<file path="src/rtl/spi_cfg_sequencer.sv">
// SPI master: shifts a config table to the slave, reads back one word, compares.
// Ports: sys_clk/sys_rst_n, cfg_*/exp_* table load, start, spi_* pins, busy/done/pass.
module spi_cfg_sequencer #(
  parameter int CLK_DIV      = 100,
  parameter int WORD_W       = 16,
  parameter int NUM_WORDS    = 16,
  parameter int LEAD_PERIODS = 4,
  parameter int GAP_PERIODS  = 10
) (
  input  logic                         sys_clk,
  input  logic                         sys_rst_n,
  input  logic                         cfg_we,
  input  logic [$clog2(NUM_WORDS)-1:0] cfg_addr,
  input  logic [WORD_W-1:0]            cfg_wdata,
  input  logic                         exp_we,
  input  logic [WORD_W-1:0]            exp_wdata,
  input  logic                         start,
  input  logic                         spi_out,
  output logic                         spi_in,
  output logic                         spi_clk_out,
  output logic                         spi_en,
  output logic                         busy,
  output logic                         done,
  output logic                         pass
);
  localparam int AW = $clog2(NUM_WORDS);
  localparam int BW = $clog2(WORD_W);
  localparam int DW = $clog2(CLK_DIV);
  localparam int CW = $clog2(LEAD_PERIODS + GAP_PERIODS + WORD_W + 1);

  typedef enum logic [2:0] {
    S_IDLE, S_LEAD, S_WRITE, S_GAP, S_READ, S_DONE
  } state_t;

  state_t            state_q, state_d;
  logic [DW-1:0]     div_q, div_d;
  logic              sclk_q, sclk_d;
  logic [CW-1:0]     cnt_q, cnt_d;
  logic [AW-1:0]     word_q, word_d;
  logic [BW-1:0]     bit_q, bit_d;
  logic [WORD_W-1:0] cap_q, cap_d;
  logic              spi_in_q, spi_in_d;
  logic              spi_en_q, spi_en_d;
  logic              spi_clk_q, spi_clk_d;
  logic              done_q, done_d;
  logic              pass_q, pass_d;

  logic [WORD_W-1:0] tbl_q [NUM_WORDS];
  logic [WORD_W-1:0] exp_q;

  logic          tick, rise, fall;
  logic [AW-1:0] nxt_word;
  logic [BW-1:0] nxt_bit;

  assign busy = (state_q != S_IDLE) && (state_q != S_DONE);

  always_comb begin
    state_d  = state_q;
    cnt_d    = cnt_q;
    word_d   = word_q;
    bit_d    = bit_q;
    cap_d    = cap_q;
    spi_in_d = spi_in_q;
    spi_en_d = spi_en_q;
    done_d   = done_q;
    pass_d   = pass_q;

    tick   = busy && (div_q == DW'(CLK_DIV - 1));
    rise   = tick && !sclk_q;
    fall   = tick && sclk_q;
    div_d  = (busy && !tick) ? div_q + 1'b1 : '0;
    sclk_d = busy ? (sclk_q ^ tick) : 1'b0;

    if (bit_q == '0) begin
      nxt_bit  = BW'(WORD_W - 1);
      nxt_word = word_q + 1'b1;
    end else begin
      nxt_bit  = bit_q - 1'b1;
      nxt_word = word_q;
    end

    unique case (state_q)
      S_IDLE, S_DONE: begin
        if (start) begin
          state_d  = S_LEAD;
          done_d   = 1'b0;
          pass_d   = 1'b0;
          div_d    = '0;
          sclk_d   = 1'b0;
          cnt_d    = '0;
          word_d   = '0;
          bit_d    = '0;
          spi_en_d = 1'b1;
          spi_in_d = 1'b0;
        end
      end
      S_LEAD: begin
        if (fall) begin
          if (cnt_q == CW'(LEAD_PERIODS - 1)) begin
            state_d  = S_WRITE;
            word_d   = '0;
            bit_d    = BW'(WORD_W - 1);
            spi_in_d = tbl_q[0][WORD_W-1];
            spi_en_d = 1'b0;
          end else begin
            cnt_d = cnt_q + 1'b1;
          end
        end
      end
      S_WRITE: begin
        if (fall) begin
          // Reaching a fall on the last bit means its rise already happened.
          if (word_q == AW'(NUM_WORDS - 1) && bit_q == '0) begin
            state_d  = S_GAP;
            spi_en_d = 1'b1;
            spi_in_d = 1'b0;
            cnt_d    = '0;
          end else begin
            word_d   = nxt_word;
            bit_d    = nxt_bit;
            spi_in_d = tbl_q[nxt_word][nxt_bit];
          end
        end
      end
      S_GAP: begin
        if (fall) begin
          if (cnt_q == CW'(GAP_PERIODS - 1)) begin
            state_d  = S_READ;
            spi_en_d = 1'b0;
            cnt_d    = '0;
          end else begin
            cnt_d = cnt_q + 1'b1;
          end
        end
      end
      S_READ: begin
        if (rise) begin
          cap_d = {cap_q[WORD_W-2:0], spi_out};
          cnt_d = cnt_q + 1'b1;
        end
        if (fall && cnt_q == CW'(WORD_W)) begin
          state_d  = S_DONE;
          spi_en_d = 1'b1;
          done_d   = 1'b1;
          pass_d   = (cap_q == exp_q);
        end
      end
      default: state_d = S_IDLE;
    endcase

    spi_clk_d = sclk_d & ~spi_en_d;
  end

  always_ff @(posedge sys_clk) begin
    if (!sys_rst_n) begin
      state_q   <= S_IDLE;
      div_q     <= '0;
      sclk_q    <= 1'b0;
      cnt_q     <= '0;
      word_q    <= '0;
      bit_q     <= '0;
      cap_q     <= '0;
      spi_in_q  <= 1'b0;
      spi_en_q  <= 1'b1;
      spi_clk_q <= 1'b0;
      done_q    <= 1'b0;
      pass_q    <= 1'b0;
    end else begin
      state_q   <= state_d;
      div_q     <= div_d;
      sclk_q    <= sclk_d;
      cnt_q     <= cnt_d;
      word_q    <= word_d;
      bit_q     <= bit_d;
      cap_q     <= cap_d;
      spi_in_q  <= spi_in_d;
      spi_en_q  <= spi_en_d;
      spi_clk_q <= spi_clk_d;
      done_q    <= done_d;
      pass_q    <= pass_d;
    end
  end

  // Table and expected word survive reset; loads are locked out mid-run.
  always_ff @(posedge sys_clk) begin
    if (cfg_we && !busy) tbl_q[cfg_addr] <= cfg_wdata;
    if (exp_we && !busy) exp_q <= exp_wdata;
  end

  assign spi_in      = spi_in_q;
  assign spi_en      = spi_en_q;
  assign spi_clk_out = spi_clk_q;
  assign done        = done_q;
  assign pass        = pass_q;
endmodule

</file>
<file path="config.mk">
export PLATFORM = ihp-sg13g2
export DESIGN_NAME = spi_cfg_sequencer
export DESIGN_NICKNAME = d
export VERILOG_FILES = /design/src/rtl/spi_cfg_sequencer.sv
export SDC_FILE = /design/constraint.sdc
export NUM_CORES = 1
export LEC_CHECK = 0
export ABC_CLOCK_PERIOD_IN_PS = 4850
export BUFFER_PORTS_ARGS = -buffer_cell sg13g2_buf_2
export CAP_MARGIN = 30
export CELL_PAD_IN_SITES_DETAIL_PLACEMENT = 1
export CELL_PAD_IN_SITES_GLOBAL_PLACEMENT = 1
export CORE_MARGIN = 22
export CORE_UTILIZATION = 56
export DETAILED_ROUTE_END_ITERATION = 12
export PLACE_DENSITY = 0.86
export SYNTH_ARGS = -nofsm -noshare
export SYNTH_HDL_FRONTEND = slang
export SYNTH_SLANG_ARGS = --single-unit
</file>
<file path="constraint.sdc">
create_clock -name sys_clk -period 4.85 [get_ports sys_clk]
set_input_delay 0.485 -clock sys_clk [delete_from_list [all_inputs] [get_ports sys_clk]]
set_output_delay 0.485 -clock sys_clk [all_outputs]
set_load 0.05 [all_outputs]
</file>
==> results by group, run 1 <==
Route
  – Final wirelength: 76,860 µm
  – DRT iter0 DRCs: roughly 1,000
  – Via count: 14,270
  – Vias per cell: roughly 6.8
  – DRT antenna net count: 0
  – Drt first pass iters: 7
  – DRC: 0
  – WL per Instance: roughly 37 µm

Timing
  – Final hold slack: around 0.31 ns
  – Final setup viols: 0
  – Setup TNS: 0 ns
  – Max-fanout violation count: 0
  – RSZ-0062 raised after global routing: no
  – Tcrit/Tclk final: between 50% and 60%
  – Worst-case clock skew: 0.01235 ns
  – Fin. max-slew vios: 0
  – Worst Tran Pin Value: ~0.75 ns
  – Period minus WS final: ~2.8 ns
  – Worst slew margin: a little over two thirds
  – Fmax: 355.6 MHz
  – Endpoints failing hold: 0

Die
  – Total core area: ~57,000 µm²
  – Tapcells: 0
  – Die ar.: roughly 80,000 µm²
  – Die X: between 200 and 300 µm
  – Starting density of the core: between 50% and 60%
  – Top-level port count: 48
  – Die H: between 200 and 300 µm
  – Rows: 63

Critical path
  – CP Buf/Inv Count: 4
  – Critical path's top delay family: buffers and inverters
  – WS Path Type: flip-flop to flip-flop
  – Crit path cell chain: buf_1 > or4_1 > buf_1 > nor3_2 > nor2_2 > buf_1 > buf_1 > mux4_1 > o21ai_1 > nand3_1 > nor4_1 > a21oi_1 > a21o_1
  – Critical Path AT: between 3 and 4 ns
  – WP data required: about 5 ns
  – Worst setup startpoint: bit_q[0]
  – Critical Path Start Type: flip-flop
  – Crit path largest cell delay: slightly above 0.3 ns
  – CP dominant cell by count: buf_1
  – CP endpoint kind: flip-flop
  – Worst-case register-to-register setup slack: between 2 and 2.5 ns
  – Slowest-stage cell, CP: mux4_1
  – Worst Path Max Fanout: 8
  – Reg2reg start: bit_q[0]

Clock tree
  – # Post-CTS Setup Buffers: 0
  – CTS Hold Bufs: 0
  – Resized Gates After CTS: 0
  – Skew-Pair Late Insertion Delay: approximately 0.32 ns
  – Clock Sinks: around 320
  – CTS tree: done
  – Longest Clk Path Bufs: 3
  – Number of CTS-inserted buffers: between 40 and 50
  – Clock root cell: buf_8
  – CTS H-tree depth: 3
  – Clk pin slew, worst setup/hold paths: 0.03 ns

Synthesis
  – Synth warnings: 1
  – Top_reg_cell synth: dfrbpq_1
  – Post-synth top area share: 48.47%
  – Post-Synthesis Cell Area: approximately 32,000 µm²
  – Synth unique cells: 36
  – Post-synth top cells: 324 x mux2_1, 317 x dfrbpq_1, 123 x o21ai_1
  – Synth area leaders: dfrbpq_1 48%, mux2_1 18%, o21ai_1 3.5%, a21oi_1 2.8%, nand2_1 2.3%
  – Mapped Cells: ~1,700
  – Most frequent cell after synthesis: mux2_1
  – Register area share after synthesis: 48.47%
  – Avg Cell Area, Syn: 18.77 µm²
  – Largest area contributor in the netlist: dfrbpq_1
  – Synth Register Bits: between 300 and 400

Layout
  – Area Overhead vs Synth: 12.57%
  – Fillcell total: 3,494
  – Antenna cells: 0
  – Share of layout cells above drive strength 1: between 5 and 6%
  – Final nets: about 2,100

GRT
  – Global-route wire length before repair: between 100,000 and 150,000 µm
  – Initial antenna violation count: 0
  – GR Overflow Total: 0
  – Largest net degree at the start of global routing: 9
  – GRT Overall Usage: between 10% and 20%
  – Vias in the first global route: 14,780

Run status
  – Status: complete, no violations

Power
  – Pwr/cell area: ~220 nW/µm²
  – Overall power: between 7000 and 8000 µW
  – VDD IR max: approximately 3.2 mV
  – LEAKAGE: around 1.3 µW

Flow run
  – Max Cap Viol: 0

Placed design
  – DP Wirelength: ~60,000 µm
  – I/O Buffers: 47
  – RePlAce Congestion: 0.5258

Min path
  – Worst hold path type: flip-flop to flip-flop
  – Hold_sp: pass
-- state kept, by name (all words and copies together) (netlist names) --
register	flops
pass	1
div_q	7
bit_q	4
spi_clk_out	1
spi_in	1
cnt_q	5
tbl_q	256
sclk_q	1
spi_en	1
word_q	4
state_q	3
done	1
cap_q	16
exp_q	16
-- power by group --
group          internal, µW  total (µW)  switching (µW)
registers              4410        4720             310
clock network          1350        2110             768
logic                   574        1130             558
total                  6330        7960            1640
-- worst register-to-register path, stage delays in order (launching register included) --
cell and delay (ns):
dfrbpq_1 0.22, buf_1 0.19, or4_1 0.27, buf_1 0.24, nor3_2 0.11, nor2_2 0.18, buf_1 0.23, buf_1 0.25
mux4_1 0.31, o21ai_1 0.12, nand3_1 0.13, nor4_1 0.17, a21oi_1 0.14, a21o_1 0.13
-- layer usage --
metal,global-route usage [%],vias to the layer above,wire length [µm]
Metal3,19.20,560,33350
Metal5,0,-,107
Metal1,-,6819,-
Metal4,0.6109,6,4169
Metal2,30.54,6880,39230
-- layout by cell type, fill, tap and decap left out, drive strengths merged, types with 7 or more instances in the layout --
| cell | count |
|---|---|
| a21o | 18 |
| a21oi | 98 |
| a221oi | 42 |
| a22oi | 42 |
| and2 | 26 |
| and3 | 7 |
| and4 | 20 |
| buf | 285 |
| dfrbpq | 317 |
| inv | 27 |
| mux2 | 324 |
| mux4 | 8 |
| nand2 | 101 |
| nand2b | 46 |
| nand3 | 56 |
| nand4 | 17 |
| nor2 | 78 |
| nor2b | 14 |
| nor3 | 43 |
| nor4 | 27 |
| o21ai | 123 |
| or2 | 13 |
| or3 | 9 |
| or4 | 10 |
| tiehi | 317 |
| xnor2 | 18 |
| xor2 | 11 |
-- area by class of cell --
class	count	area, µm²	area share, %
inverter	27	152.4	0.4225
sequential	317	15530	43.05
tie	317	2301	6.378
timing repair buffer	235	1791	4.965
multi-input combinational	1155	14250	39.50
clock buffer	50	2050	5.684
-- cell families after synthesis --
family	share of synthesized area (%)
AO/OA/AOI/OAI	10.30
multiplexers	19.30
buffers and inverters	7.050
XOR/XNOR	1.314
other	0.02265
AND/OR/NAND/NOR	13.56
flip-flops	48.47
-- final timing paths --
path,endpoint,cells past startpoint
worst max-delay path,spi_in,13
worst max register to register,spi_in,13
worst min-delay path,pass,2
worst min register to register,pass,2
-- metrics by stage --
step           worst slack (ns)  util, %  std cells  cell area (µm²)
4_1_cts                   2.098    63.37       2101            36070
2_1_floorplan             3.105        -       2023            34340
6_report                  2.038    63.37       2101            36070
5_1_grt                   1.935    63.37       2101            36070
3_5_place_dp              2.112    59.77       2051            34020
3_3_place_gp              2.328    59.77       2051            34020
Note: power is estimated with default switching activity, not from simulation.
==> run 2, diff against run 1 <==
Settings changed: ABC_CLOCK_PERIOD_IN_PS 4850 to 2900, CORE_UTILIZATION 56 to 52, PLACE_DENSITY 0.86 to 0.81.
Clock period 4.85 ns to 2.9 ns, I/O delays scaled along.
==> results by group, run 2 (synthesis results as in run 1) <==
Timing
  – Max-fanout violation count: 0 (unchanged)
  – Slack of the critical path: 0.2302 ns (-1.808 ns)
  – Worst slew margin: 74.18% (+4.1 points)
  – Final setup viols: 0 (unchanged)
  – Fin. max-slew vios: 0 (unchanged)
  – Worst-case clock skew: 0.009733 ns (-0.002619 ns)
  – Setup TNS: 0 ns (unchanged)
  – Worst Tran Pin Value: 0.6475 ns (-0.1040 ns)
  – Period minus WS final: 2.670 ns (-0.1422 ns)
  – Fmax: 374.6 MHz (+5.3%)
  – Tcrit/Tclk final: 92.06% (+34 points)
  – Endpoints failing hold: 0 (unchanged)
  – RSZ-0062 raised after global routing: no

Clock tree
  – CTS Hold Bufs: 0 (unchanged)
  – Resized Gates After CTS: 0 (unchanged)
  – Skew-Pair Late Insertion Delay: 0.31 ns (about the same)
  – Clock Sinks: 317 (unchanged)
  – Number of CTS-inserted buffers: 49 (unchanged)
  – CTS tree: done
  – CTS H-tree depth: 3 (unchanged)
  – Clock root cell: buf_8
  – Longest Clk Path Bufs: 3 (unchanged)
  – # Post-CTS Setup Buffers: 0 (unchanged)
  – Clk pin slew, worst setup/hold paths: 0.03 ns (about the same)

Layout
  – Register Area: 15,530 µm² (unchanged)
  – Area of the multi-input gates: 14,250 µm² (unchanged)
  – Final nets: 2,158 (+0.65%)
  – Most frequent cells in the layout: 324 x mux2_1, 317 x dfrbpq_1, 317 x tiehi, 187 x buf_1, 123 x o21ai_1
  – Area Overhead vs Synth: 13.01%
  – Commonest non-fill, non-tap cell in the layout: mux2_1
  – Largest Register: tbl_q
  – Max reg flops: 256 (unchanged)
  – Share of layout cells above drive strength 1: 5.910% (+0.67 points)
  – Top Registers: tbl_q x256, cap_q x16, exp_q x16
  – Antenna cells: 0 (unchanged)
  – Fillcell total: 3,790 (+8.5%)

Die
  – Tapcells: 0 (unchanged)
  – Starting density of the core: 52.55% (-3.7 points)
  – Die ar.: 85,400 µm² (+6.5%)
  – Die X: 292.2 µm (+3.2%)
  – Top-level port count: 48 (unchanged)
  – Die H: 292.2 µm (+3.2%)
  – Rows: 65 (+3.2%)
  – Total core area: 60,970 µm² (+7.1%)

Power
  – Overall power: 13,310 µW (+67%)
  – Sw Share: 20.42% (-0.11 points)
  – Pwr/cell area: 367.5 nW/µm² (+66%)
  – Int Pwr: 10,590 µW (+67%)
  – Net Sw Power: 2718 µW (+66%)
  – Comb power frac: 14.2% (about the same)
  – Part of the power in registers: 59.3% (about the same)
  – Clk pwr share: 26.5% (about the same)
  – LEAKAGE: 1.557 µW (+19%)
  – VDD IR max: 8.085 mV (+150%)

GRT
  – Largest net degree at the start of global routing: 9 (unchanged)
  – Global-route wire length before repair: 112,600 µm (-1.1%)
  – Vias in the first global route: 14,580 (-1.4%)
  – Initial antenna violation count: 0 (unchanged)
  – GRT Overall Usage: 11.48% (-0.80 points)
  – GR Overflow Total: 0 (unchanged)

Critical path
  – Worst setup startpoint: bit_q[1]
  – WS Path Type: flip-flop to flip-flop
  – WP data required: 3.09 ns (-1.96 ns)
  – Worst Path Max Fanout: 8 (unchanged)
  – Critical Path AT: 2.86 ns (-0.15 ns)
  – CP endpoint kind: flip-flop
  – Reg2reg start: bit_q[1]
  – Critical Path Start Type: flip-flop

Route
  – Metal3 routed WL: 34,010 µm (+2.0%)
  – DRT iter0 DRCs: 918 (-8.2%)
  – Metal4 wire length: 2810 µm (-33%)
  – Metal2 Wirelength: 39,180 µm (-0.13%)
  – DRC: 0 (unchanged)
  – Via count: 13,950 (-2.2%)
  – Uppermost routed layer: Metal5
  – DRT antenna net count: 0 (unchanged)
  – Vias per cell: 6.598 (-2.8%)
  – Drt first pass iters: 5 (-2)
  – WL per Instance: 35.95 µm (-1.7%)
  – Final wirelength: 76,040 µm (-1.1%)

Run status
  – Status: complete, no violations

Min path
  – Hold_sp: cfg_wdata[14]
  – Worst hold path type: primary input to flip-flop

Placed design
  – Place WS: 0.3495 ns (-1.762 ns)
  – RePlAce Congestion: 0.5294 (+0.68%)
  – I/O Buffers: 47 (unchanged)
  – DP Wirelength: 58,110 µm (-0.90%)

Flow run
  – Max Cap Viol: 0 (unchanged)
-- run 2: changes by cell type in the layout (fill, tap and decap cells not counted) --
cell   delta
buf_4     +2
buf_1     -1
buf_2    +13
-- run 2: critical path, cell delays in order, from the launching register on --
cell      delay (ns)
dfrbpq_1        0.22
nor4_2          0.41
buf_2           0.25
xnor2_1         0.44
buf_2           0.23
buf_2           0.14
o21ai_1         0.13
o21ai_1         0.13
a221oi_1        0.10
nor4_1          0.23
a21oi_1         0.12
a21o_1          0.13
-- run 2: layout make-up --
class	instances	area share [%]
clock buffer	50	5.662
inverter	27	0.4209
multi-input combinational	1155	39.35
sequential	317	42.88
tie	317	6.353
timing repair buffer	249	5.331
-- run 2: power groups by stage --
stage | clock, µW | sequential, µW | combinational [µW]
after global routing | 3680 | 7960 | 2040
final | 3530 | 7890 | 1890
after detailed placement | 0 | 7920 | 1830
after floorplan | 0 | 7680 | 1490
after CTS | 3530 | 7880 | 1860
after global placement | 0 | 7880 | 1760
-- run 2: final timing paths --
| check | depth (start not counted) | endpoint | slack (ns) |
|---|---|---|---|
| hold reg to reg | 2 | cap_q[15] | 0.31 |
| hold / removal | 3 | tbl_q[4][14] | 0.16 |
| setup / recovery | 11 | spi_in | 0.23 |
| setup reg to reg | 11 | spi_in | 0.23 |
-- run 2: metal layers --
layer / vias up / track usage, %
Metal3: 406 / 18.49
Metal2: 6712 / 27.90
Metal1: 6829 / -
Metal5: - / 0
Metal4: 7 / 0.5362
-- run 2: through the flow --
stage | util [%] | instances | cell area [µm²] | hold WS [ns]
floorplan | - | 2023 | 34340 | 0.2881
global placement | 56.03 | 2065 | 34160 | 0.2885
detailed placement | 56.03 | 2065 | 34160 | 0.3037
CTS | 59.39 | 2115 | 36210 | 0.1183
global route | 59.39 | 2115 | 36210 | 0.1287
finish | 59.39 | 2115 | 36210 | 0.1565
